This design was run with modified .lib files in place of the original ASAP7 PDK's. Gate delays, capacitances and power were changed (see the excerpt below), so these are not the results of the original ASAP7. The PDK's .lef, .gds and wire RC files are unchanged.

==> src/rtl/pq_pkg.sv <==
// Shared types and defaults for the priority-queue test slice (queue, LFSR, stimulus driver).
package pq_pkg;

  localparam int PQ_KW    = 4;
  localparam int PQ_DEPTH = 8;

  typedef enum logic [1:0] {
    IDLE  = 2'd0,
    RUN   = 2'd1,
    DRAIN = 2'd2,
    DONE  = 2'd3
  } pq_stim_state_t;

endpackage

==> src/rtl/pq_drain_checker.sv <==
// Drain-order monitor: flags any drained key smaller than the one drained before it.
module pq_drain_checker
  import pq_pkg::*;
#(
  parameter int KW = PQ_KW
) (
  input  logic          clk,
  input  logic          rst,
  input  logic          clr,
  input  logic          chk_fire,
  input  logic [KW-1:0] key,
  output logic          err
);

  logic [KW-1:0] last_key;
  logic          have_last;

  always_ff @(posedge clk or posedge rst) begin
    if (rst) begin
      have_last <= 1'b0;
      err       <= 1'b0;
    end else if (clr) begin
      have_last <= 1'b0;
      err       <= 1'b0;
    end else if (chk_fire) begin
      if (have_last && (key < last_key)) err <= 1'b1;
      have_last <= 1'b1;
    end
  end

  // have_last qualifies last_key, so the key itself needs no reset
  always_ff @(posedge clk) begin
    if (chk_fire) last_key <= key;
  end

endmodule

==> src/rtl/pq_stim_gen.sv <==
// Random enqueue/dequeue driver for the priority queue, paced by the LFSR enable.
// Define PQ_STIM_CHECK_EN to enable the drain-order checker (err); otherwise err is tied low.
module pq_stim_gen
  import pq_pkg::*;
#(
  parameter int KW    = PQ_KW,
  parameter int DEPTH = PQ_DEPTH,
  parameter int N_OPS = 32
) (
  input  logic          clk,
  input  logic          rst,
  input  logic          start,
  input  logic [KW-1:0] rnd,
  output logic          rnd_enb,
  output logic          enq_valid,
  output logic [KW-1:0] enq_key,
  output logic          deq_valid,
  input  logic          pq_ready,
  input  logic [KW-1:0] deq_key,
  output logic          busy,
  output logic          done,
  output logic          err
);

  localparam int OCC_W = $clog2(DEPTH + 1);
  localparam int OPS_W = $clog2(N_OPS + 1);

  localparam logic [OCC_W-1:0] OCC_FULL = OCC_W'(DEPTH);
  localparam logic [OCC_W-1:0] OCC_ONE  = OCC_W'(1);
  localparam logic [OPS_W-1:0] OPS_LAST = OPS_W'(N_OPS - 1);

  pq_stim_state_t   state, state_nxt;
  logic [OCC_W-1:0] occ;
  logic [OPS_W-1:0] op_cnt;
  logic             start_run;
  logic             run_enq;
  logic             fire;

  assign start_run = start && ((state == IDLE) || (state == DONE));

  // Forced choices at the occupancy limits keep occ inside [0, DEPTH]
  always_comb begin
    run_enq = 1'b0;
    if (occ == '0)            run_enq = 1'b1;
    else if (occ == OCC_FULL) run_enq = 1'b0;
    else                      run_enq = rnd[0];
  end

  assign fire = (enq_valid || deq_valid) && pq_ready;

  always_ff @(posedge clk or posedge rst) begin
    if (rst) state <= IDLE;
    else     state <= state_nxt;
  end

  always_comb begin
    state_nxt = state;
    case (state)
      IDLE:    if (start) state_nxt = RUN;
      RUN:     if (fire && (op_cnt == OPS_LAST)) state_nxt = DRAIN;
      DRAIN:   if ((occ == '0) || (fire && (occ == OCC_ONE))) state_nxt = DONE;
      DONE:    if (start) state_nxt = RUN;
      default: state_nxt = IDLE;
    endcase
  end

  always_comb begin
    enq_valid = 1'b0;
    deq_valid = 1'b0;
    enq_key   = '0;
    rnd_enb   = 1'b0;
    busy      = 1'b0;
    done      = 1'b0;
    case (state)
      RUN: begin
        busy      = 1'b1;
        enq_valid = run_enq;
        deq_valid = !run_enq;
        enq_key   = run_enq ? rnd : '0;
        // a request is always presented in RUN, so fire reduces to pq_ready
        rnd_enb   = pq_ready;
      end
      DRAIN: begin
        busy      = 1'b1;
        deq_valid = (occ != '0);
      end
      DONE:    done = 1'b1;
      default: ;
    endcase
  end

  always_ff @(posedge clk or posedge rst) begin
    if (rst) begin
      occ    <= '0;
      op_cnt <= '0;
    end else if (start_run) begin
      occ    <= '0;
      op_cnt <= '0;
    end else if (fire) begin
      if (enq_valid) occ <= occ + OCC_ONE;
      else           occ <= occ - OCC_ONE;
      if (state == RUN) op_cnt <= op_cnt + OPS_W'(1);
    end
  end

`ifdef PQ_STIM_CHECK_EN
  logic drain_fire;

  assign drain_fire = fire && (state == DRAIN);

  pq_drain_checker #(
    .KW(KW)
  ) u_drain_checker (
    .clk      (clk),
    .rst      (rst),
    .clr      (start_run),
    .chk_fire (drain_fire),
    .key      (deq_key),
    .err      (err)
  );
`else
  logic unused_deq_key;

  assign unused_deq_key = ^deq_key;
  assign err            = 1'b0;
`endif

endmodule

==> config.mk <==
export PLATFORM = asap7
export DESIGN_NAME = pq_stim_gen
export DESIGN_NICKNAME = d
export VERILOG_FILES = /design/src/rtl/pq_pkg.sv /design/src/rtl/pq_drain_checker.sv /design/src/rtl/pq_stim_gen.sv
export SDC_FILE = /design/constraint.sdc
export NUM_CORES = 1
export LEC_CHECK = 0
export BUFFER_PORTS_ARGS = -buffer_cell BUFx2_ASAP7_75t_R
export CORE_AREA = 1 1 5.9 6.1
export CORNER = WC
export DETAILED_ROUTE_END_ITERATION = 8
export DIE_AREA = 0 0 6.9 7.1
export PLACE_DENSITY = 0.83
export SLEW_MARGIN = 20
export SYNTH_ARGS = -nofsm -noshare
export SYNTH_HDL_FRONTEND = slang
export SYNTH_SLANG_ARGS = --single-unit
export WC_NLDM_LIB_FILES = /design/modified/asap7sc7p5t_AO_RVT_SS_nldm_211120.lib /design/modified/asap7sc7p5t_INVBUF_RVT_SS_nldm_220122.lib /design/modified/asap7sc7p5t_OA_RVT_SS_nldm_211120.lib /design/modified/asap7sc7p5t_SIMPLE_RVT_SS_nldm_211120.lib /design/modified/asap7sc7p5t_SEQ_RVT_SS_nldm_220123.lib
==> constraint.sdc <==
# times in ps, capacitances in fF
create_clock -name clk -period 1100 [get_ports clk]
set_input_delay 165 -clock clk [delete_from_list [all_inputs] [get_ports clk]]
set_output_delay 165 -clock clk [all_outputs]
set_load 3 [all_outputs]
==> asap7_excerpts/config.mk <==
# Excerpt of asap7/config.mk
# The design's config.mk overrides what is set with ?=.
export DONT_USE_CELLS          = *x1p*_ASAP7* *xp*_ASAP7*
export DONT_USE_CELLS          += SDF* ICG*
export IO_PLACER_H             ?= M4
export IO_PLACER_V             ?= M5
export PLACE_DENSITY ?= 0.60
export MIN_ROUTING_LAYER       ?= M2
export MIN_CLK_ROUTING_LAYER   ?= M4
export MAX_ROUTING_LAYER       ?= M7
==> asap7_excerpts/tech.lef <==
# Excerpt of asap7/lef/asap7_tech_1x_201209.lef
LAYER M1
  TYPE ROUTING ;
  DIRECTION VERTICAL ;
  PITCH 0.036 ;
  WIDTH 0.018 ;
END M1
LAYER M2
  TYPE ROUTING ;
  DIRECTION HORIZONTAL ;
  WIDTH 0.018 ;
  PITCH 0.045 0.036 ;
END M2
LAYER M3
  TYPE ROUTING ;
  DIRECTION VERTICAL ;
  PITCH 0.036 ;
  WIDTH 0.018 ;
END M3
LAYER M4
  TYPE ROUTING ;
  DIRECTION HORIZONTAL ;
  PITCH 0.048 ;
  WIDTH 0.024 ;
END M4
LAYER M5
  TYPE ROUTING ;
  DIRECTION VERTICAL ;
  PITCH 0.048 ;
  WIDTH 0.024 ;
END M5
LAYER M6
  TYPE ROUTING ;
  DIRECTION HORIZONTAL ;
  PITCH 0.064 ;
  WIDTH 0.032 ;
END M6
LAYER M7
  TYPE ROUTING ;
  DIRECTION VERTICAL ;
  PITCH 0.064 ;
  WIDTH 0.032 ;
  TYPE ROUTING ;
  DIRECTION VERTICAL ;
END M7
# Excerpt of asap7/lef/asap7sc7p5t_28_R_1x_220121a.lef
SITE asap7sc7p5t
  CLASS CORE ;
  SIZE 0.054 BY 0.270 ;
END asap7sc7p5t
==> asap7_excerpts/setRC.tcl <==
# Excerpt of asap7/setRC.tcl
# Resistance in kohm and capacitance in fF, per um of wire. Final timing uses extracted values instead.
set_layer_rc -layer M2 -resistance 4.62311E-02 -capacitance 1.84542E-01
set_layer_rc -layer M3 -resistance 3.63251E-02 -capacitance 1.53955E-01
set_layer_rc -layer M4 -resistance 2.03083E-02 -capacitance 1.89434E-01
set_layer_rc -layer M5 -resistance 1.93005E-02 -capacitance 1.71593E-01
set_layer_rc -layer M6 -resistance 1.18619E-02 -capacitance 1.76146E-01
set_layer_rc -layer M7 -resistance 1.25311E-02 -capacitance 1.47030E-01
set_wire_rc -signal -resistance 3.23151E-02 -capacitance 1.73323E-01
set_wire_rc -clock -resistance 5.13971E-02 -capacitance 1.44549E-01
==> asap7_excerpts/modified/cells.lib <==
/* modified .lib: these are not the original PDK's values */
/* Excerpt of the modified library that the flow read. Cells: for some kinds of gate, the type with
   the most instances after synthesis (run 1). Some cells of the worst setup path after synthesis
   (run 1) are included. Delay tables are given for some arcs of that path, cut to the rows and
   columns near its slews and loads. Where several tables fit an arc's edges, the slowest sets its
   delay; tables that set no delay on this path are left out. Further tables are examples, with
   their first few index points only. Units and nominal conditions, the same in each file, are given
   once. Everything else is left out. */
/* /design/modified/asap7sc7p5t_AO_RVT_SS_nldm_211120.lib (modified) */
library (asap7sc7p5t_AO_RVT_SS_nldm_211120) {
  delay_model : table_lookup;
  capacitive_load_unit (1,ff);
  leakage_power_unit : "1pW";
  time_unit : "1ps";
  voltage_unit : "1V";
  input_threshold_pct_fall : 50;
  input_threshold_pct_rise : 50;
  nom_voltage : 0.63;
  output_threshold_pct_fall : 50;
  output_threshold_pct_rise : 50;
  slew_lower_threshold_pct_fall : 10;
  slew_lower_threshold_pct_rise : 10;
  slew_upper_threshold_pct_fall : 90;
  slew_upper_threshold_pct_rise : 90;
  lu_table_template (delay_template_7x7_x1) {
    variable_1 : input_net_transition;
    variable_2 : total_output_net_capacitance;
  }
  cell (AO21x1_ASAP7_75t_R) {
    area : 0.08748;
    leakage_power () {
      value : 765.874;
    }
    pin (Y) {
      direction : output;
      function : "(A1 * A2) + (B)";
      timing () {
        related_pin : "A1";
        timing_sense : positive_unate;
        timing_type : combinational;
        cell_rise (delay_template_7x7_x1) {
          index_1 ("5, 10, 20");
          index_2 ("0.72, 1.44, 2.88");
          values ( \
            "19.6243, 23.8002, 31.4939", \
            "20.6286, 24.807, 32.4995", \
            "22.5709, 26.722, 34.4171" \
          );
        }
      }
    }
    pin (A1) {
      direction : input;
      capacitance : 0.370444;
      rise_capacitance : 0.370444;
      fall_capacitance : 0.365083;
    }
    pin (A2) {
      direction : input;
      capacitance : 0.380341;
      rise_capacitance : 0.38017;
      fall_capacitance : 0.380341;
    }
    pin (B) {
      direction : input;
      capacitance : 0.380982;
      rise_capacitance : 0.378246;
      fall_capacitance : 0.380982;
    }
  }
}
/* /design/modified/asap7sc7p5t_INVBUF_RVT_SS_nldm_220122.lib (modified) */
library (asap7sc7p5t_INVBUF_RVT_SS_nldm_211120) {
  lu_table_template (delay_template_7x7_x1) {
    variable_1 : input_net_transition;
    variable_2 : total_output_net_capacitance;
  }
  power_lut_template (power_template_7x7_x1) {
    variable_1 : input_transition_time;
    variable_2 : total_output_net_capacitance;
  }
  cell (BUFx2_ASAP7_75t_R) {
    area : 0.0729;
    leakage_power () {
      value : 886.373;
    }
    pin (Y) {
      direction : output;
      function : "A";
      timing () {
        related_pin : "A";
        timing_sense : positive_unate;
        timing_type : combinational;
        cell_rise (delay_template_7x7_x1) {
          index_1 ("5, 10");
          index_2 ("1.44, 2.88");
          values ( \
            "19.0375, 23.1697", \
            "20.5173, 24.668" \
          );
        }
      }
    }
    pin (A) {
      direction : input;
      capacitance : 0.39507;
      rise_capacitance : 0.39507;
      fall_capacitance : 0.394973;
    }
  }
  cell (INVx1_ASAP7_75t_R) {
    area : 0.04374;
    leakage_power () {
      value : 396.008;
    }
    pin (Y) {
      direction : output;
      function : "!A";
      timing () {
        related_pin : "A";
        timing_sense : negative_unate;
        timing_type : combinational;
        cell_fall (delay_template_7x7_x1) {
          index_1 ("5, 10");
          index_2 ("0.72, 1.44, 2.88");
          values ( \
            "8.66782, 12.4545, 19.9127", \
            "10.7412, 14.4183, 21.9472" \
          );
        }
      }
      internal_power () {
        related_pin : "A";
        rise_power (power_template_7x7_x1) {
          index_1 ("5, 10, 20");
          index_2 ("0.72, 1.44");
          values ( \
            "0.0949196, 0.0963849", \
            "0.0922062, 0.0942948", \
            "0.0890971, 0.0905411" \
          );
        }
      }
    }
    pin (A) {
      direction : input;
      capacitance : 0.4688;
      rise_capacitance : 0.4688;
      fall_capacitance : 0.468271;
    }
  }
}
/* /design/modified/asap7sc7p5t_OA_RVT_SS_nldm_211120.lib (modified) */
library (asap7sc7p5t_OA_RVT_SS_nldm_211120) {
  lu_table_template (delay_template_7x7_x1) {
    variable_1 : input_net_transition;
    variable_2 : total_output_net_capacitance;
  }
  cell (OA211x2_ASAP7_75t_R) {
    area : 0.11664;
    pin (Y) {
      direction : output;
      function : "(A1 * B * C) + (A2 * B * C)";
      timing () {
        related_pin : "B";
        timing_sense : positive_unate;
        timing_type : combinational;
        when : "(A1 * !A2 * C)";
        cell_fall (delay_template_7x7_x1) {
          index_1 ("20, 40");
          index_2 ("2.88, 5.76");
          values ( \
            "79.7455, 92.3622", \
            "88.5631, 101.146" \
          );
        }
      }
    }
    pin (A1) {
      direction : input;
      capacitance : 0.36654;
      rise_capacitance : 0.364544;
      fall_capacitance : 0.36654;
    }
    pin (A2) {
      direction : input;
      capacitance : 0.389936;
      rise_capacitance : 0.389936;
      fall_capacitance : 0.389572;
    }
    pin (B) {
      direction : input;
      capacitance : 0.295603;
      rise_capacitance : 0.295603;
      fall_capacitance : 0.291547;
    }
    pin (C) {
      direction : input;
      capacitance : 0.303876;
      rise_capacitance : 0.303876;
      fall_capacitance : 0.298298;
    }
  }
  cell (OA21x2_ASAP7_75t_R) {
    area : 0.10206;
    leakage_power () {
      value : 1572.28;
    }
    pin (Y) {
      direction : output;
      function : "(A1 * B) + (A2 * B)";
    }
    pin (A1) {
      direction : input;
      capacitance : 0.415534;
      rise_capacitance : 0.411748;
      fall_capacitance : 0.415534;
    }
    pin (A2) {
      direction : input;
      capacitance : 0.439768;
      rise_capacitance : 0.439768;
      fall_capacitance : 0.439137;
    }
    pin (B) {
      direction : input;
      capacitance : 0.430602;
      rise_capacitance : 0.430602;
      fall_capacitance : 0.425693;
    }
  }
  cell (OAI22x1_ASAP7_75t_R) {
    area : 0.1458;
    pin (Y) {
      direction : output;
      function : "(!A1 * !A2) + (!B1 * !B2)";
      timing () {
        related_pin : "B1";
        timing_sense : negative_unate;
        timing_type : combinational;
        when : "(A1 * A2 * !B2)";
        cell_rise (delay_template_7x7_x1) {
          index_1 ("10, 20");
          index_2 ("0.72, 1.44");
          values ( \
            "23.6043, 29.3921", \
            "26.7729, 32.558" \
          );
        }
      }
    }
    pin (A1) {
      direction : input;
      capacitance : 0.798962;
      rise_capacitance : 0.792583;
      fall_capacitance : 0.798962;
    }
    pin (A2) {
      direction : input;
      capacitance : 0.91108;
      rise_capacitance : 0.91108;
      fall_capacitance : 0.909452;
    }
    pin (B1) {
      direction : input;
      capacitance : 0.729141;
      rise_capacitance : 0.729141;
      fall_capacitance : 0.727109;
    }
    pin (B2) {
      direction : input;
      capacitance : 0.841161;
      rise_capacitance : 0.841161;
      fall_capacitance : 0.832218;
    }
  }
}
/* /design/modified/asap7sc7p5t_SIMPLE_RVT_SS_nldm_211120.lib (modified) */
library (asap7sc7p5t_SIMPLE_RVT_SS_nldm_211120) {
  lu_table_template (delay_template_7x7_x1) {
    variable_1 : input_net_transition;
    variable_2 : total_output_net_capacitance;
  }
  power_lut_template (power_template_7x7_x1) {
    variable_1 : input_transition_time;
    variable_2 : total_output_net_capacitance;
  }
  cell (AND3x1_ASAP7_75t_R) {
    area : 0.08748;
    leakage_power () {
      value : 648.354;
    }
    pin (Y) {
      direction : output;
      function : "(A * B * C)";
      internal_power () {
        related_pin : "C";
        rise_power (power_template_7x7_x1) {
          index_1 ("5, 10");
          index_2 ("0.72, 1.44");
          values ( \
            "0.0662322, 0.0686934", \
            "0.0646516, 0.0670581" \
          );
        }
      }
    }
    pin (A) {
      direction : input;
      capacitance : 0.532208;
      rise_capacitance : 0.530635;
      fall_capacitance : 0.532208;
    }
    pin (B) {
      direction : input;
      capacitance : 0.495799;
      rise_capacitance : 0.495799;
      fall_capacitance : 0.486924;
    }
    pin (C) {
      direction : input;
      capacitance : 0.495033;
      rise_capacitance : 0.495033;
      fall_capacitance : 0.484443;
    }
  }
  cell (AND4x1_ASAP7_75t_R) {
    area : 0.10206;
    pin (Y) {
      direction : output;
      function : "(A * B * C * D)";
      timing () {
        related_pin : "B";
        timing_sense : positive_unate;
        timing_type : combinational;
        cell_fall (delay_template_7x7_x1) {
          index_1 ("10, 20, 40, 80");
          index_2 ("0.72, 1.44, 2.88");
          values ( \
            "32.3192, 37.865, 47.9783", \
            "37.3559, 42.9335, 53.0578", \
            "46.0045, 51.7054, 61.8778", \
            "57.6361, 63.5847, 74.1078" \
          );
        }
      }
    }
    pin (A) {
      direction : input;
      capacitance : 0.536469;
      rise_capacitance : 0.535831;
      fall_capacitance : 0.536469;
    }
    pin (B) {
      direction : input;
      capacitance : 0.495613;
      rise_capacitance : 0.495613;
      fall_capacitance : 0.487068;
    }
    pin (C) {
      direction : input;
      capacitance : 0.49209;
      rise_capacitance : 0.49209;
      fall_capacitance : 0.482059;
    }
    pin (D) {
      direction : input;
      capacitance : 0.510687;
      rise_capacitance : 0.510687;
      fall_capacitance : 0.499358;
    }
  }
  cell (NAND2x1_ASAP7_75t_R) {
    area : 0.08748;
    leakage_power () {
      value : 775.124;
    }
    pin (Y) {
      direction : output;
      function : "(!A) + (!B)";
      timing () {
        related_pin : "A";
        timing_sense : negative_unate;
        timing_type : combinational;
        cell_rise (delay_template_7x7_x1) {
          index_1 ("5, 10, 20");
          index_2 ("0.72, 1.44");
          values ( \
            "19.6251, 25.8479", \
            "21.7807, 28.057", \
            "26.4189, 32.657" \
          );
        }
      }
    }
    pin (A) {
      direction : input;
      capacitance : 0.832409;
      rise_capacitance : 0.832409;
      fall_capacitance : 0.803178;
    }
    pin (B) {
      direction : input;
      capacitance : 0.832;
      rise_capacitance : 0.831917;
      fall_capacitance : 0.832;
    }
  }
  cell (NOR2x1_ASAP7_75t_R) {
    area : 0.08748;
    leakage_power () {
      value : 743.892;
    }
    pin (Y) {
      direction : output;
      function : "(!A * !B)";
      timing () {
        related_pin : "A";
        timing_sense : negative_unate;
        timing_type : combinational;
        cell_rise (delay_template_7x7_x1) {
          index_1 ("5, 10, 20");
          index_2 ("0.72, 1.44, 2.88");
          values ( \
            "13.5264, 18.037, 26.9597", \
            "15.1095, 19.6536, 28.613", \
            "17.8501, 22.4281, 31.4421" \
          );
        }
      }
    }
    pin (A) {
      direction : input;
      capacitance : 0.78037;
      rise_capacitance : 0.757866;
      fall_capacitance : 0.78037;
    }
    pin (B) {
      direction : input;
      capacitance : 0.793193;
      rise_capacitance : 0.793193;
      fall_capacitance : 0.791763;
    }
  }
  cell (OR3x1_ASAP7_75t_R) {
    area : 0.08748;
    leakage_power () {
      value : 949.375;
    }
    pin (Y) {
      direction : output;
      function : "(A) + (B) + (C)";
      timing () {
        related_pin : "B";
        timing_sense : positive_unate;
        timing_type : combinational;
        cell_fall (delay_template_7x7_x1) {
          index_1 ("10, 20");
          index_2 ("0.72, 1.44, 2.88");
          values ( \
            "40.0362, 45.1094, 53.4111", \
            "41.9698, 47.0482, 55.3544" \
          );
        }
      }
    }
    pin (A) {
      direction : input;
      capacitance : 0.510736;
      rise_capacitance : 0.510736;
      fall_capacitance : 0.510048;
    }
    pin (B) {
      direction : input;
      capacitance : 0.47514;
      rise_capacitance : 0.469007;
      fall_capacitance : 0.47514;
    }
    pin (C) {
      direction : input;
      capacitance : 0.475624;
      rise_capacitance : 0.467316;
      fall_capacitance : 0.475624;
    }
  }
  cell (OR5x1_ASAP7_75t_R) {
    area : 0.11664;
    pin (Y) {
      direction : output;
      function : "(A) + (B) + (C) + (D) + (E)";
      timing () {
        related_pin : "D";
        timing_sense : positive_unate;
        timing_type : combinational;
        cell_fall (delay_template_7x7_x1) {
          index_1 ("20, 40");
          index_2 ("0.72, 1.44");
          values ( \
            "66.8117, 73.3301", \
            "69.8401, 76.3532" \
          );
        }
      }
    }
    pin (A) {
      direction : input;
      capacitance : 0.449244;
      rise_capacitance : 0.449244;
      fall_capacitance : 0.447308;
    }
    pin (B) {
      direction : input;
      capacitance : 0.404307;
      rise_capacitance : 0.398508;
      fall_capacitance : 0.404307;
    }
    pin (C) {
      direction : input;
      capacitance : 0.40287;
      rise_capacitance : 0.395321;
      fall_capacitance : 0.40287;
    }
    pin (D) {
      direction : input;
      capacitance : 0.404061;
      rise_capacitance : 0.395168;
      fall_capacitance : 0.404061;
    }
    pin (E) {
      direction : input;
      capacitance : 0.438653;
      rise_capacitance : 0.428841;
      fall_capacitance : 0.438653;
    }
  }
  cell (TIEHIx1_ASAP7_75t_R) {
    area : 0.04374;
    leakage_power () {
      value : 0.86896;
    }
    pin (H) {
      direction : output;
      function : "1";
    }
  }
  cell (XOR2x2_ASAP7_75t_R) {
    area : 0.16038;
    leakage_power () {
      value : 2435.73;
    }
    pin (Y) {
      direction : output;
      function : "(A * !B) + (!A * B)";
      timing () {
        related_pin : "A";
        timing_sense : positive_unate;
        timing_type : combinational;
        when : "!B";
        cell_rise (delay_template_7x7_x1) {
          index_1 ("5, 10");
          index_2 ("1.44, 2.88");
          values ( \
            "35.9602, 42.6069", \
            "37.5459, 44.1783" \
          );
        }
      }
    }
    pin (A) {
      direction : input;
      capacitance : 0.576133;
      rise_capacitance : 0.532785;
      fall_capacitance : 0.576133;
    }
    pin (B) {
      direction : input;
      capacitance : 0.612786;
      rise_capacitance : 0.612786;
      fall_capacitance : 0.607343;
    }
  }
}
/* /design/modified/asap7sc7p5t_SEQ_RVT_SS_nldm_220123.lib (modified) */
library (asap7sc7p5t_SEQ_RVT_SS_nldm_220123) {
  lu_table_template (delay_template_7x7) {
    variable_1 : input_net_transition;
    variable_2 : total_output_net_capacitance;
  }
  power_lut_template (passive_power_template_7x1) {
    variable_1 : input_transition_time;
  }
  cell (DFFASRHQNx1_ASAP7_75t_R) {
    area : 0.37908;
    leakage_power () {
      value : 2642.9;
    }
    pin (QN) {
      direction : output;
      function : "IQN";
      timing () {
        related_pin : "CLK";
        timing_sense : non_unate;
        timing_type : rising_edge;
        cell_rise (delay_template_7x7) {
          index_1 ("5, 10");
          index_2 ("0.72, 1.44");
          values ( \
            "64.8535, 71.846", \
            "66.4377, 73.4428" \
          );
        }
      }
    }
    pin (CLK) {
      direction : input;
      capacitance : 0.338506;
      rise_capacitance : 0.338506;
      fall_capacitance : 0.338049;
      internal_power () {
        when : "(!D * !RESETN * !SETN * !QN)";
        rise_power (passive_power_template_7x1) {
          index_1 ("5, 10, 20");
          values ( \
            "0.309911, 0.307616, 0.303981" \
          );
        }
      }
    }
    pin (D) {
      direction : input;
      capacitance : 0.411693;
      rise_capacitance : 0.411693;
      fall_capacitance : 0.406921;
    }
    pin (RESETN) {
      direction : input;
      capacitance : 0.54914;
      rise_capacitance : 0.54914;
      fall_capacitance : 0.546831;
    }
    pin (SETN) {
      direction : input;
      capacitance : 0.8006;
      rise_capacitance : 0.8006;
      fall_capacitance : 0.800202;
    }
    ff (IQN,IQNN) {
      clear : "!SETN";
      clocked_on : "CLK";
      next_state : "!D";
      preset : "!RESETN";
    }
  }
}
(results with the modified .lib)
# Cells and area after synthesis (run 1), for the excerpt's cell types
synth_cell_usage:
  columns: ["lib_cell", "n", "area_um2"]
  rows:
  - ["INVx1", 17, 0.744]
  - ["DFFASRHQNx1", 12, 4.549]
  - ["AND3x1", 10, 0.875]
  - ["BUFx2", 8, 0.583]
  - ["OA21x2", 6, 0.612]
  - ["AO21x1", 6, 0.525]
  - ["OR3x1", 6, 0.525]
  - ["XOR2x2", 3, 0.481]
  - ["AND4x1", 3, 0.306]
  - ["NAND2x1", 3, 0.262]
  - ["OR5x1", 2, 0.233]
  - ["NOR2x1", 2, 0.175]
  - ["OAI22x1", 1, 0.146]
  - ["OA211x2", 1, 0.117]
  - ["TIEHIx1", 1, 0.044]
  - ["types not in the excerpt (12)", 25, 2.974]
  - ["total", 106, 13.151]

# Cell delays on the worst setup path before layout (run 1)
# No wires, ideal clock.
synth_path_start:
  kind: "input port to flip-flop"
  input_arrival_ps: 165.0
synth_path_arcs:
  columns: ["lib_cell", "arc", "edges", "input_transition_ps", "fanout", "output_load_fF", "cell_delay_ps"]
  rows:
  - ["INVx1", "A to Y", "rise to fall", 0.0, 2, 0.84, 7.3]
  - ["OR3x1", "B to Y", "fall to fall", 11.1, 6, 2.80, 53.1]
  - ["OA211x2", "B to Y", "fall to fall", 36.3, 6, 2.89, 87.0]
  - ["OR5x1", "D to Y", "fall to fall", 39.9, 1, 0.49, 67.7]
  - ["AND4x1", "B to Y", "fall to fall", 21.6, 1, 0.73, 38.1]
  - ["OAI22x1", "B1 to Y", "fall to rise", 18.0, 1, 0.41, 23.7]
synth_capture:
  t_arrival_ps: 441.9
  required_ps: 1064.5
  path_slack_ps: 622.6

(results with the modified .lib)
==> results of run 1 <==
critical path, cell delays in order (launching register included):
cell	delay (ps)
DFFASRHQNx1	111
AND4x1	88
AO21x1	39
NAND2x1	36
INVx1	26
BUFx2	31
state kept, by name, indices dropped and copies added, names as in the netlist:
register	count
state	2
op_cnt	6
occ	4
power groups by stage:
stage / Combinational, uW / Clock (uW) / Sequential, uW
floorplan: 35.2 / 0 / 25.1
global placement: 31.5 / 0 / 28.4
detailed placement: 32.1 / 0 / 28.5
CTS: 32.1 / 6.84 / 28.2
global route: 33.6 / 7.12 / 28.8
finish: 32.0 / 6.73 / 28.2
metrics by stage:
step | total power, uW | utilization | instances | hold WS [ps]
global route | 69.5 | 0.638 | 161 | 100
finish | 67.0 | 0.638 | 161 | 94.1
detailed placement | 60.6 | 0.622 | 157 | 93.3
floorplan | 60.3 | - | 117 | 79.3
CTS | 67.2 | 0.638 | 161 | 93.4
global placement | 59.9 | 0.622 | 157 | 92.2
layout make-up:
cell class / count / area [um2] / share of cell area
multi-input cells: 63 / 6.60 / 0.438
flip-flops and latches: 12 / 4.55 / 0.302
repair buffers: 16 / 1.17 / 0.0774
well taps: 36 / 1.05 / 0.0696
inverters: 17 / 0.744 / 0.0493
tie cells: 13 / 0.569 / 0.0377
clock buffers: 4 / 0.394 / 0.0261
per-layer routing:
metal  vias up  share of wire  track usage
M1         377              -            -
M2         502           0.34        0.113
M3          33           0.57        0.127
M4          16          0.028      0.00751
M5           0          0.056       0.0334
M6           0              0            0
M7           -              0            0
cells in the final DEF (no fill, tap or decap):
cell / instances
OR2x6: 1
AND3x1: 10
OA211x2: 1
OAI22x1: 1
NAND3x1: 1
AO221x1: 1
NOR2x1: 2
AND5x1: 2
OAI21x1: 5
DFFASRHQNx1: 12
XOR2x2: 3
AO22x1: 2
OR2x2: 1
TIELOx1: 1
OR3x1: 6
AND2x2: 5
OR5x1: 2
NAND2x1: 3
OA21x2: 6
OA22x2: 1
INVx1: 17
AND4x1: 3
BUFx2: 19
TIEHIx1: 12
BUFx8: 1
AOI21x1: 1
AO21x1: 6
cells by family (layout without fill, tap and decap cells):
logic type | after synthesis | count (layout) | share of synthesized area
buf+inv | 29 | 37 | 0.145
compound gates | 24 | 24 | 0.202
flops | 12 | 12 | 0.346
simple gates | 36 | 36 | 0.264
xor+xnor | 3 | 3 | 0.0366
other cells | 2 | 13 | 0.00665
worst paths after layout:
path,to,slack [ps],depth (start not counted)
min in group asynchronous,occ[2],154,2
worst min-delay path,state[1],94,1
max in group asynchronous,op_cnt[1],919,2
worst max register to register,occ[2],621,6
worst min register to register,state[1],94,1
worst max-delay path,enq_valid,560,5
==> results.py, run 1 <==
metrics = {
    "floorplanning": {
        "io_pins": 22,
        "initial_core_util": 0.557,
        "coreArea_um2": 23.6,
        "fp-row-count": 18,
        "die_area_um2": 49.0,
        "die_w_um": 6.90,
        "fp.dieH_um": 7.10,
    },
    "sta": {
        "final.min_clock_period_ps": 540,
        "fin_skew_ps": 2.62,
        "rsz0062_at_grt": "no",
        "tns_ps": 0,
        "hold_violations": 0,
        "setup_viol": 0,
        "relSlewSlack": 0.583,
        "drv_slew": 0,
        "tightest_slew_ps": 133,
        "finalWorstSetupSlack_ps": 560,
        "fmax_mhz": 1850,
        "fin_crit_sh": 0.491,
    },
    "detailed_routing": {
        "ant_nets": 0,
        "drcViolationCount": 0,
        "routed_wl_um": 216,
        "drt_iter0_markers": 19,
        "first_pass_iters": 4,
        "num_vias": 928,
        "wl_m4_um": 6,
        "wl_m3_um": 123,
        "vias_per_cell": 5.76,
        "wl_per_cell_um": 1.34,
        "routedLengthm2_um": 74,
    },
    "synthesis": {
        "seq_area_frac_synth": 0.346,
        "synthCells": 106,
        "synthFlopType": "DFFASRHQNx1",
        "yosysTopAreaCell": "DFFASRHQNx1",
        "ys_top_cells_by_area": "DFFASRHQNx1, AND3x1, INVx1",
        "yosys.cell_count.top_type": "INVx1",
        "synth.top_cell.area_share": 0.346,
        "ys_ff_latch": 12,
        "synthArstFlopShare": 1.00,
        "synth_cell_type_count": 27,
        "yosysWarnings": 1,
        "syn_avg_cell_area_um2": 0.124,
        "synth_area_um2": 13.2,
        "synth_common_cells": "INVx1, DFFASRHQNx1, AND3x1",
    },
    "final_layout": {
        "area_delta_synth_final_pct": 14.6,
        "fin_nets": 138,
        "fill_cells": 142,
        "n_antenna_cell": 0,
        "drive_gt1_frac": 0.304,
        "final_area_um2": 15.1,
    },
    "power": {
        "power_density_nw_per_um2": 4440,
        "switching_share": 0.336,
        "ir_drop_v": 0.00155,
        "p_leak_uw": 0.0816,
        "intPower_uw": 44.4,
        "p_switching_uw": 22.5,
        "clockPowerShare": 0.100,
        "combPwrFrac": 0.478,
        "p_seq_frac": 0.421,
    },
    "critical_path": {
        "worstReg2RegStart": "state[1]",
        "cp.required_ps": 935,
        "crit_path_max_fanout": 10,
        "end_kind": "primary output",
        "crit_path_start": "occ[0]",
        "critPathLaunchType": "flop",
        "worstSetupPathType": "flop to primary output",
        "cp.arrival_ps": 375,
    },
    "placement": {
        "dp_hpwl_um": 180,
        "place_congestion": 0.492,
        "io_buffers": 16,
        "dpl_worst_slack_ps": 578,
        "dpl_cell_area_um2": 14.7,
    },
    "global_routing": {
        "grt_pass1_wl_um": 371,
        "grt_max_degree": 13,
        "grt.overflow.total": 0,
        "grtUsageTotal": 0.0577,
        "grt_pass1_vias": 897,
    },
    "clocking": {
        "postCtsSetupBuffers": 0,
        "clk_latency_ps": 42,
        "cts.htree.levels": 1,
        "clkSinkCount": 12,
        "tritoncts": "built",
        "holdBufCountCts": 0,
        "cts.repair.resized": 0,
        "cts_buffer_depth": 2,
        "numCtsBuffers": 3,
        "clock_tree.root_cell": "BUFx2",
        "path_clk_slew_ps": 23,
    },
    "hold_path": {
        "worstHoldPathType": "flop to flop",
        "min_from": "state[1]",
    },
    "run_status": {
        "status": "finished clean",
    },
    "job": {
        "drv_cap": 0,
    },
}
No activity file was read; power rests on OpenSTA's default activity.
==> inputs of run 2 (changes only) <==
Settings changed: ABC_AREA set to 1, CORE_AREA 1 1 5.9 6.1 to 1 1 6.9 7.1, DIE_AREA 0 0 6.9 7.1 to 0 0 7.9 8.1, PLACE_DENSITY 0.83 to 0.76.
Clock period 1100 ps to 430 ps, I/O delays scaled along.
(results with the modified .lib)
==> results.py, run 2 <==
metrics = {
    "synthesis": {
        "yosys.cell_count.top_type": "INVx1",
        "yosysTopAreaCell": "DFFASRHQNx1",
        "syn_avg_cell_area_um2": 0.122,
        "synth_common_cells": "INVx1, AOI21x1, NOR2x1",
        "synth_comb_area_leader": "compound AO/OA/AOI/OAI gates",
        "synth_adder_area_share": 0,
        "ys_top_cells_by_area": "DFFASRHQNx1, AOI21x1, NOR2x1",
        "synthFlopType": "DFFASRHQNx1",
        "synth-simple-area-share": 0.262,
        "yosysWarnings": 1,
        "synth_area_um2": 16.7,
        "seq_area_frac_synth": 0.272,
        "synthArstFlopShare": 1.00,
        "synth_compound_area_frac": 0.267,
        "synth.top_cell.area_share": 0.272,
        "synthCells": 137,
        "synthXorXnorAreaFrac": 0.0497,
        "synth_cell_type_count": 28,
        "ys_ff_latch": 12,
    },
    "critical_path": {
        "cp.arrival_ps": 354,
        "worstSetupPathType": "flop to primary output",
        "crit_path_max_fanout": 6,
        "end_kind": "primary output",
        "critPathLaunchType": "flop",
        "cp.required_ps": 366,
    },
    "final_layout": {
        "largest-register": "op_cnt",
        "area_delta_synth_final_pct": 20.3,
        "multi_input_comb_area_um2": 9.67,
        "fin_nets": 184,
        "fill_cells": 200,
        "layout_common_cells": "INVx1, AOI21x1, BUFx2",
        "largest_register_ffs": 6,
        "mostFrequentLayoutCell": "INVx1",
        "n_antenna_cell": 0,
        "drive_gt1_frac": 0.329,
        "final_cells": 214,
        "top_regs": "op_cnt x6, occ x4, state x2",
        "regArea_um2": 4.55,
    },
    "floorplanning": {
        "io_pins": 22,
        "initial_core_util": 0.482,
        "die_area_um2": 64.0,
        "fp.dieH_um": 8.10,
        "coreArea_um2": 34.6,
        "die_w_um": 7.90,
        "fp-row-count": 22,
    },
    "clocking": {
        "clock_tree.root_cell": "BUFx2",
        "cts.repair.resized": 0,
        "cts_buffer_depth": 2,
        "tritoncts": "built",
        "holdBufCountCts": 0,
        "clkSinkCount": 12,
        "cts.htree.levels": 1,
        "path_clk_slew_ps": 21,
        "clk_latency_ps": 42,
        "numCtsBuffers": 3,
    },
    "sta": {
        "fin_skew_ps": 2.36,
        "setup_viol": 0,
        "relSlewSlack": 0.555,
        "hold_violations": 0,
        "fmax_mhz": 2390,
        "fin_crit_sh": 0.972,
        "tns_ps": 0,
        "drv_slew": 0,
        "final.min_clock_period_ps": 418,
        "tightest_slew_ps": 142,
    },
    "placement": {
        "dp_hpwl_um": 233,
        "place_congestion": 0.499,
        "io_buffers": 16,
        "dp.cells": 205,
    },
    "detailed_routing": {
        "vias_per_cell": 5.28,
        "routed_wl_um": 275,
        "num_vias": 1130,
        "drcViolationCount": 0,
        "ant_nets": 0,
        "first_pass_iters": 2,
        "wl_m3_um": 142,
        "routedLengthm2_um": 105,
        "drt_iter0_markers": 10,
        "wl_m4_um": 17,
        "wl_per_cell_um": 1.29,
    },
    "global_routing": {
        "grtUsageTotal": 0.0573,
        "grt_max_degree": 13,
        "grt.overflow.total": 0,
        "grt_pass1_wl_um": 472,
        "grt_pass1_vias": 1144,
    },
    "power": {
        "p_leak_uw": 0.106,
        "power_density_nw_per_um2": 12300,
        "ir_drop_v": 0.00792,
    },
    "run_status": {
        "status": "finished clean",
    },
    "hold_path": {
        "worstHoldPathType": "input port to flop",
    },
    "job": {
        "drv_cap": 0,
    },
}
[run 2: cell types whose count changed in the layout (fill, tap and decap cells not counted), moves of 4 or more]
cell / before / now
NOR2x1: 2 / 17
AND3x1: 10 / 0
NOR2x2: 0 / 4
OA21x2: 6 / 2
AOI211x1: 0 / 7
NAND2x1: 3 / 8
BUFx3: 0 / 6
AO21x1: 6 / 1
AOI21x1: 1 / 20
INVx1: 17 / 25
INVx2: 0 / 9
[run 2: stage by stage]
| step | util | area [um2] | hold slack [ps] | power (uW) | setup WS, ps |
|---|---|---|---|---|---|
| after detailed placement | 0.556 | 19.2 | 75.3 | 227 | 44.3 |
| after CTS | 0.569 | 19.7 | 49.8 | 242 | 1.28 |
| final | 0.580 | 20.1 | 51.0 | 247 | 11.8 |
| after global placement | 0.556 | 19.2 | 74.9 | 223 | 46.8 |
| after global routing | 0.580 | 20.1 | 49.3 | 257 | -1.31 |
| after floorplan | - | 17.2 | 71.4 | 208 | 76.7 |
[run 2: path summary, 6_finish.rpt]
| kind | from | to | slack, ps | cells after the start |
|---|---|---|---|---|
| hold / removal | pq_ready | occ[2] | 51 | 3 |
| hold reg to reg | op_cnt[1] | op_cnt[1] | 75 | 1 |
| setup / recovery | occ[0] | enq_key[1] | 12 | 7 |
| max in group asynchronous | rst | state[1] | 346 | 2 |
| min in group asynchronous | rst | occ[0] | 57 | 2 |
| setup reg to reg | state[0] | occ[0] | 74 | 5 |
[run 2: per-layer routing]
metal	part of all wire	global-route usage
M7	0	0
M6	0	0
M5	0.036	0.0231
M4	0.062	0.0148
M3	0.52	0.120
M2	0.38	0.121
[run 2: final cells by class]
cell class,count,area share
multi-input cells,81,0.481
repair buffers,24,0.0986
well taps,44,0.0638
tie cells,13,0.0283
inverters,37,0.0914
flip-flops and latches,12,0.226
clock buffers,3,0.0109
[run 2: power by group]
part           switching, uW  total, uW  internal, uW
registers               11.0       72.6          61.6
logic                   85.8        163          76.6
clock network           6.42       11.5          5.04
total                    103        247           143
[run 2: logic make-up (layout without fill, tap and decap cells)]
| group | count (synthesis) | in the layout |
|---|---|---|
| buf+inv | 42 | 64 |
| xor+xnor | 5 | 5 |
| simple gates | 42 | 42 |
| compound gates | 34 | 34 |
| other cells | 2 | 13 |
| flops | 12 | 12 |
[run 2: what timing repair did]
item / in CTS / in global routing
endpoints found under the setup margin: 3 / 3
setup buffers: 2 / 4
pin swaps: 0 / 0
[run 2: critical path, stage by stage (launching register included)]
cell and delay, ps:
DFFASRHQNx1 89, INVx2 31, NOR2x2 27, AOI21x1 26
INVx2 22, AOI21x1 33, AND2x2 55, BUFx2 28
==> inputs of run 3 (changes only) <==
Settings changed: CELL_PAD_IN_SITES_DETAIL_PLACEMENT set to 0, CELL_PAD_IN_SITES_GLOBAL_PLACEMENT set to 1, CORE_AREA 1 1 6.9 7.1 to 1 1 6.1 10, DIE_AREA 0 0 7.9 8.1 to 0 0 7.1 11, PLACE_DENSITY 0.76 to 0.75, SYNTH_HIERARCHICAL set to 1, SYNTH_MINIMUM_KEEP_SIZE set to 0.
(results with the modified .lib)
==> results.py, run 3 <==
metrics = {
    "sta": {
        "fmax_mhz": 2440,
        "setup_viol": 0,
        "final.min_clock_period_ps": 410,
        "relSlewSlack": 0.551,
        "fin_skew_ps": 2.75,
        "drv_slew": 0,
        "tightest_slew_ps": 144,
        "fin_crit_sh": 0.953,
        "finalWorstSetupSlack_ps": 20.4,
        "tns_ps": 0,
        "rsz0062_at_grt": "no",
        "hold_violations": 0,
    },
    "power": {
        "ir_drop_v": 0.00308,
        "combPwrFrac": 0.653,
        "p_leak_uw": 0.109,
        "switching_share": 0.412,
        "total_power_uw": 255,
        "p_seq_frac": 0.276,
        "intPower_uw": 150,
        "p_switching_uw": 105,
        "power_density_nw_per_um2": 12100,
        "clockPowerShare": 0.070,
    },
    "floorplanning": {
        "fp-row-count": 33,
        "die_area_um2": 78.1,
        "io_pins": 22,
        "die_w_um": 7.10,
        "initial_core_util": 0.373,
        "coreArea_um2": 44.7,
        "fp.dieH_um": 11,
    },
    "global_routing": {
        "grt_pass1_wl_um": 506,
        "grt_max_degree": 13,
        "grt_pass1_vias": 1147,
        "grtUsageTotal": 0.0516,
        "grt.overflow.total": 0,
    },
    "synthesis": {
        "seq_area_frac_synth": 0.272,
        "yosysWarnings": 32,
        "ys_top_cells_by_area": "DFFASRHQNx1, AOI21x1, NOR2x1",
        "syn_avg_cell_area_um2": 0.122,
        "synth_cell_type_count": 28,
        "synth_area_um2": 16.7,
        "yosys.cell_count.top_type": "INVx1",
        "synth.top_cell.area_share": 0.272,
        "yosysTopAreaCell": "DFFASRHQNx1",
        "synth_common_cells": "INVx1, AOI21x1, NOR2x1",
        "ys_ff_latch": 12,
        "synthFlopType": "DFFASRHQNx1",
        "synthArstFlopShare": 1.00,
        "synthCells": 137,
    },
    "critical_path": {
        "r2r_slack_ps": 76,
        "worstReg2RegStart": "state[0]",
        "cp_slowest_cell": "DFFASRHQNx1",
        "worstSetupPathType": "flop to primary output",
        "cp_top_family": "flip-flops",
        "worst-path-buf-inv": 3,
        "cp.arrival_ps": 345,
        "cp_cell_sequence": "INVx2 -> NOR2x2 -> AOI21x1 -> INVx2 -> AOI21x1 -> AND2x2 -> BUFx2",
        "end_kind": "primary output",
        "crit_path_max_fanout": 6,
        "cpPeakStageDelay_ps": 86,
        "critPathLaunchType": "flop",
        "r2r-end": "occ[0]",
        "cp.required_ps": 366,
        "reg2reg_depth": 6,
    },
    "hold_path": {
        "worstHoldPathType": "input port to flop",
        "min_to": "occ[2]",
        "min_from": "pq_ready",
        "hold_depth": 3,
    },
    "clocking": {
        "path_clk_slew_ps": 24,
        "numCtsBuffers": 3,
        "tritoncts": "built",
        "clock_tree.root_cell": "BUFx2",
        "clk_latency_ps": 44,
        "clkSinkCount": 12,
        "cts_buffer_depth": 2,
        "cts.repair.resized": 0,
        "cts.htree.levels": 1,
    },
    "final_layout": {
        "top_regs": "op_cnt x6, occ x4, state x2",
        "regArea_um2": 4.55,
        "largest_register_ffs": 6,
        "fin_nets": 187,
        "multi_input_comb_area_um2": 9.67,
        "fill_cells": 272,
        "largest-register": "op_cnt",
        "layout_common_cells": "INVx1, AOI21x1, BUFx2",
        "area_delta_synth_final_pct": 26.1,
        "n_antenna_cell": 0,
        "drive_gt1_frac": 0.345,
        "mostFrequentLayoutCell": "INVx1",
    },
    "detailed_routing": {
        "num_vias": 1145,
        "drt_iter0_markers": 16,
        "ant_nets": 0,
        "vias_per_cell": 4.77,
        "routed_wl_um": 299,
        "drcViolationCount": 0,
        "wl_per_cell_um": 1.25,
        "first_pass_iters": 2,
    },
    "placement": {
        "dp_hpwl_um": 256,
        "place_congestion": 0.533,
        "dpl_worst_slack_ps": 39.8,
        "io_buffers": 16,
    },
    "job": {
        "drv_cap": 0,
    },
    "run_status": {
        "status": "finished clean",
    },
}
==> run 3: changes by cell type in the layout (fill, tap and decap cells not counted), sizes merged <==
cell,change
BUF,+4
==> run 3: cells by family after synthesis <==
group	count (synthesis)	share of synthesized area
AO/OA/AOI/OAI	34	0.267
XOR/XNOR	5	0.0497
buffers and inverters	42	0.144
flip-flops	12	0.272
other	2	0.00524
AND/OR/NAND/NOR	42	0.262
==> run 3: metrics by stage <==
step	util	area [um2]	cells	hold slack (ps)
2_1_floorplan	-	17.2	148	71.4
3_5_place_dp	0.446	20.0	228	74.3
3_3_place_gp	0.446	20.0	228	75.2
4_1_cts	0.463	20.7	236	46.8
5_1_grt	0.471	21.1	240	45.6
6_report	0.471	21.1	240	47.3
==> run 3: how the worst max path moves through the flow <==
stage	startpoint	endpoint	slack [ps]	cells past startpoint
finish	occ[0]	enq_key[2]	20	7
global route	occ[0]	enq_key[3]	5	7
CTS	occ[0]	enq_key[3]	6	7
detailed placement	occ[0]	enq_key[3]	40	7
global placement	occ[0]	enq_key[1]	43	7
floorplan	occ[2]	enq_key[1]	77	7
==> run 3: routing by layer <==
layer	vias up	wire length (um)	track usage
M7	-	0	0
M2	636	95	0.0871
M3	25	178	0.123
M5	0	13	0.0246
M4	10	12	0.0118
M6	0	0	0
M1	474	-	-
==> run 3: cell type report <==
cell class | count | area share
tap | 66 | 0.0913
inverter | 37 | 0.0872
timing repair buffer | 27 | 0.101
clock buffer | 4 | 0.0187
multi-input combinational | 81 | 0.459
sequential | 12 | 0.216
tie | 13 | 0.0270
==> run 3: worst min-delay path, delay by kind of cell <==
family / cells / cell delay [ps]
AO/OA/AOI/OAI: 2 / 31
buffers and inverters: 1 / 17
==> run 3: timing repair <==
action                                  4_1_cts  5_1_grt
endpoints found under the hold margin         0        0
hold buffers                                  0        0
setup buffers                                 4        4
cloned                                        0        0
pin swaps                                     0        1
endpoints found under the setup margin        3        3
==> run 3: power by group through the flow <==
stage                     combinational (uW)  clock [uW]  sequential [uW]
after floorplan                          136           0             72.4
after global placement                   149           0             76.4
after detailed placement                 151           0             76.7
after CTS                                161        18.1             72.0
after global routing                     177        19.1             71.5
final                                    167        17.9             70.6
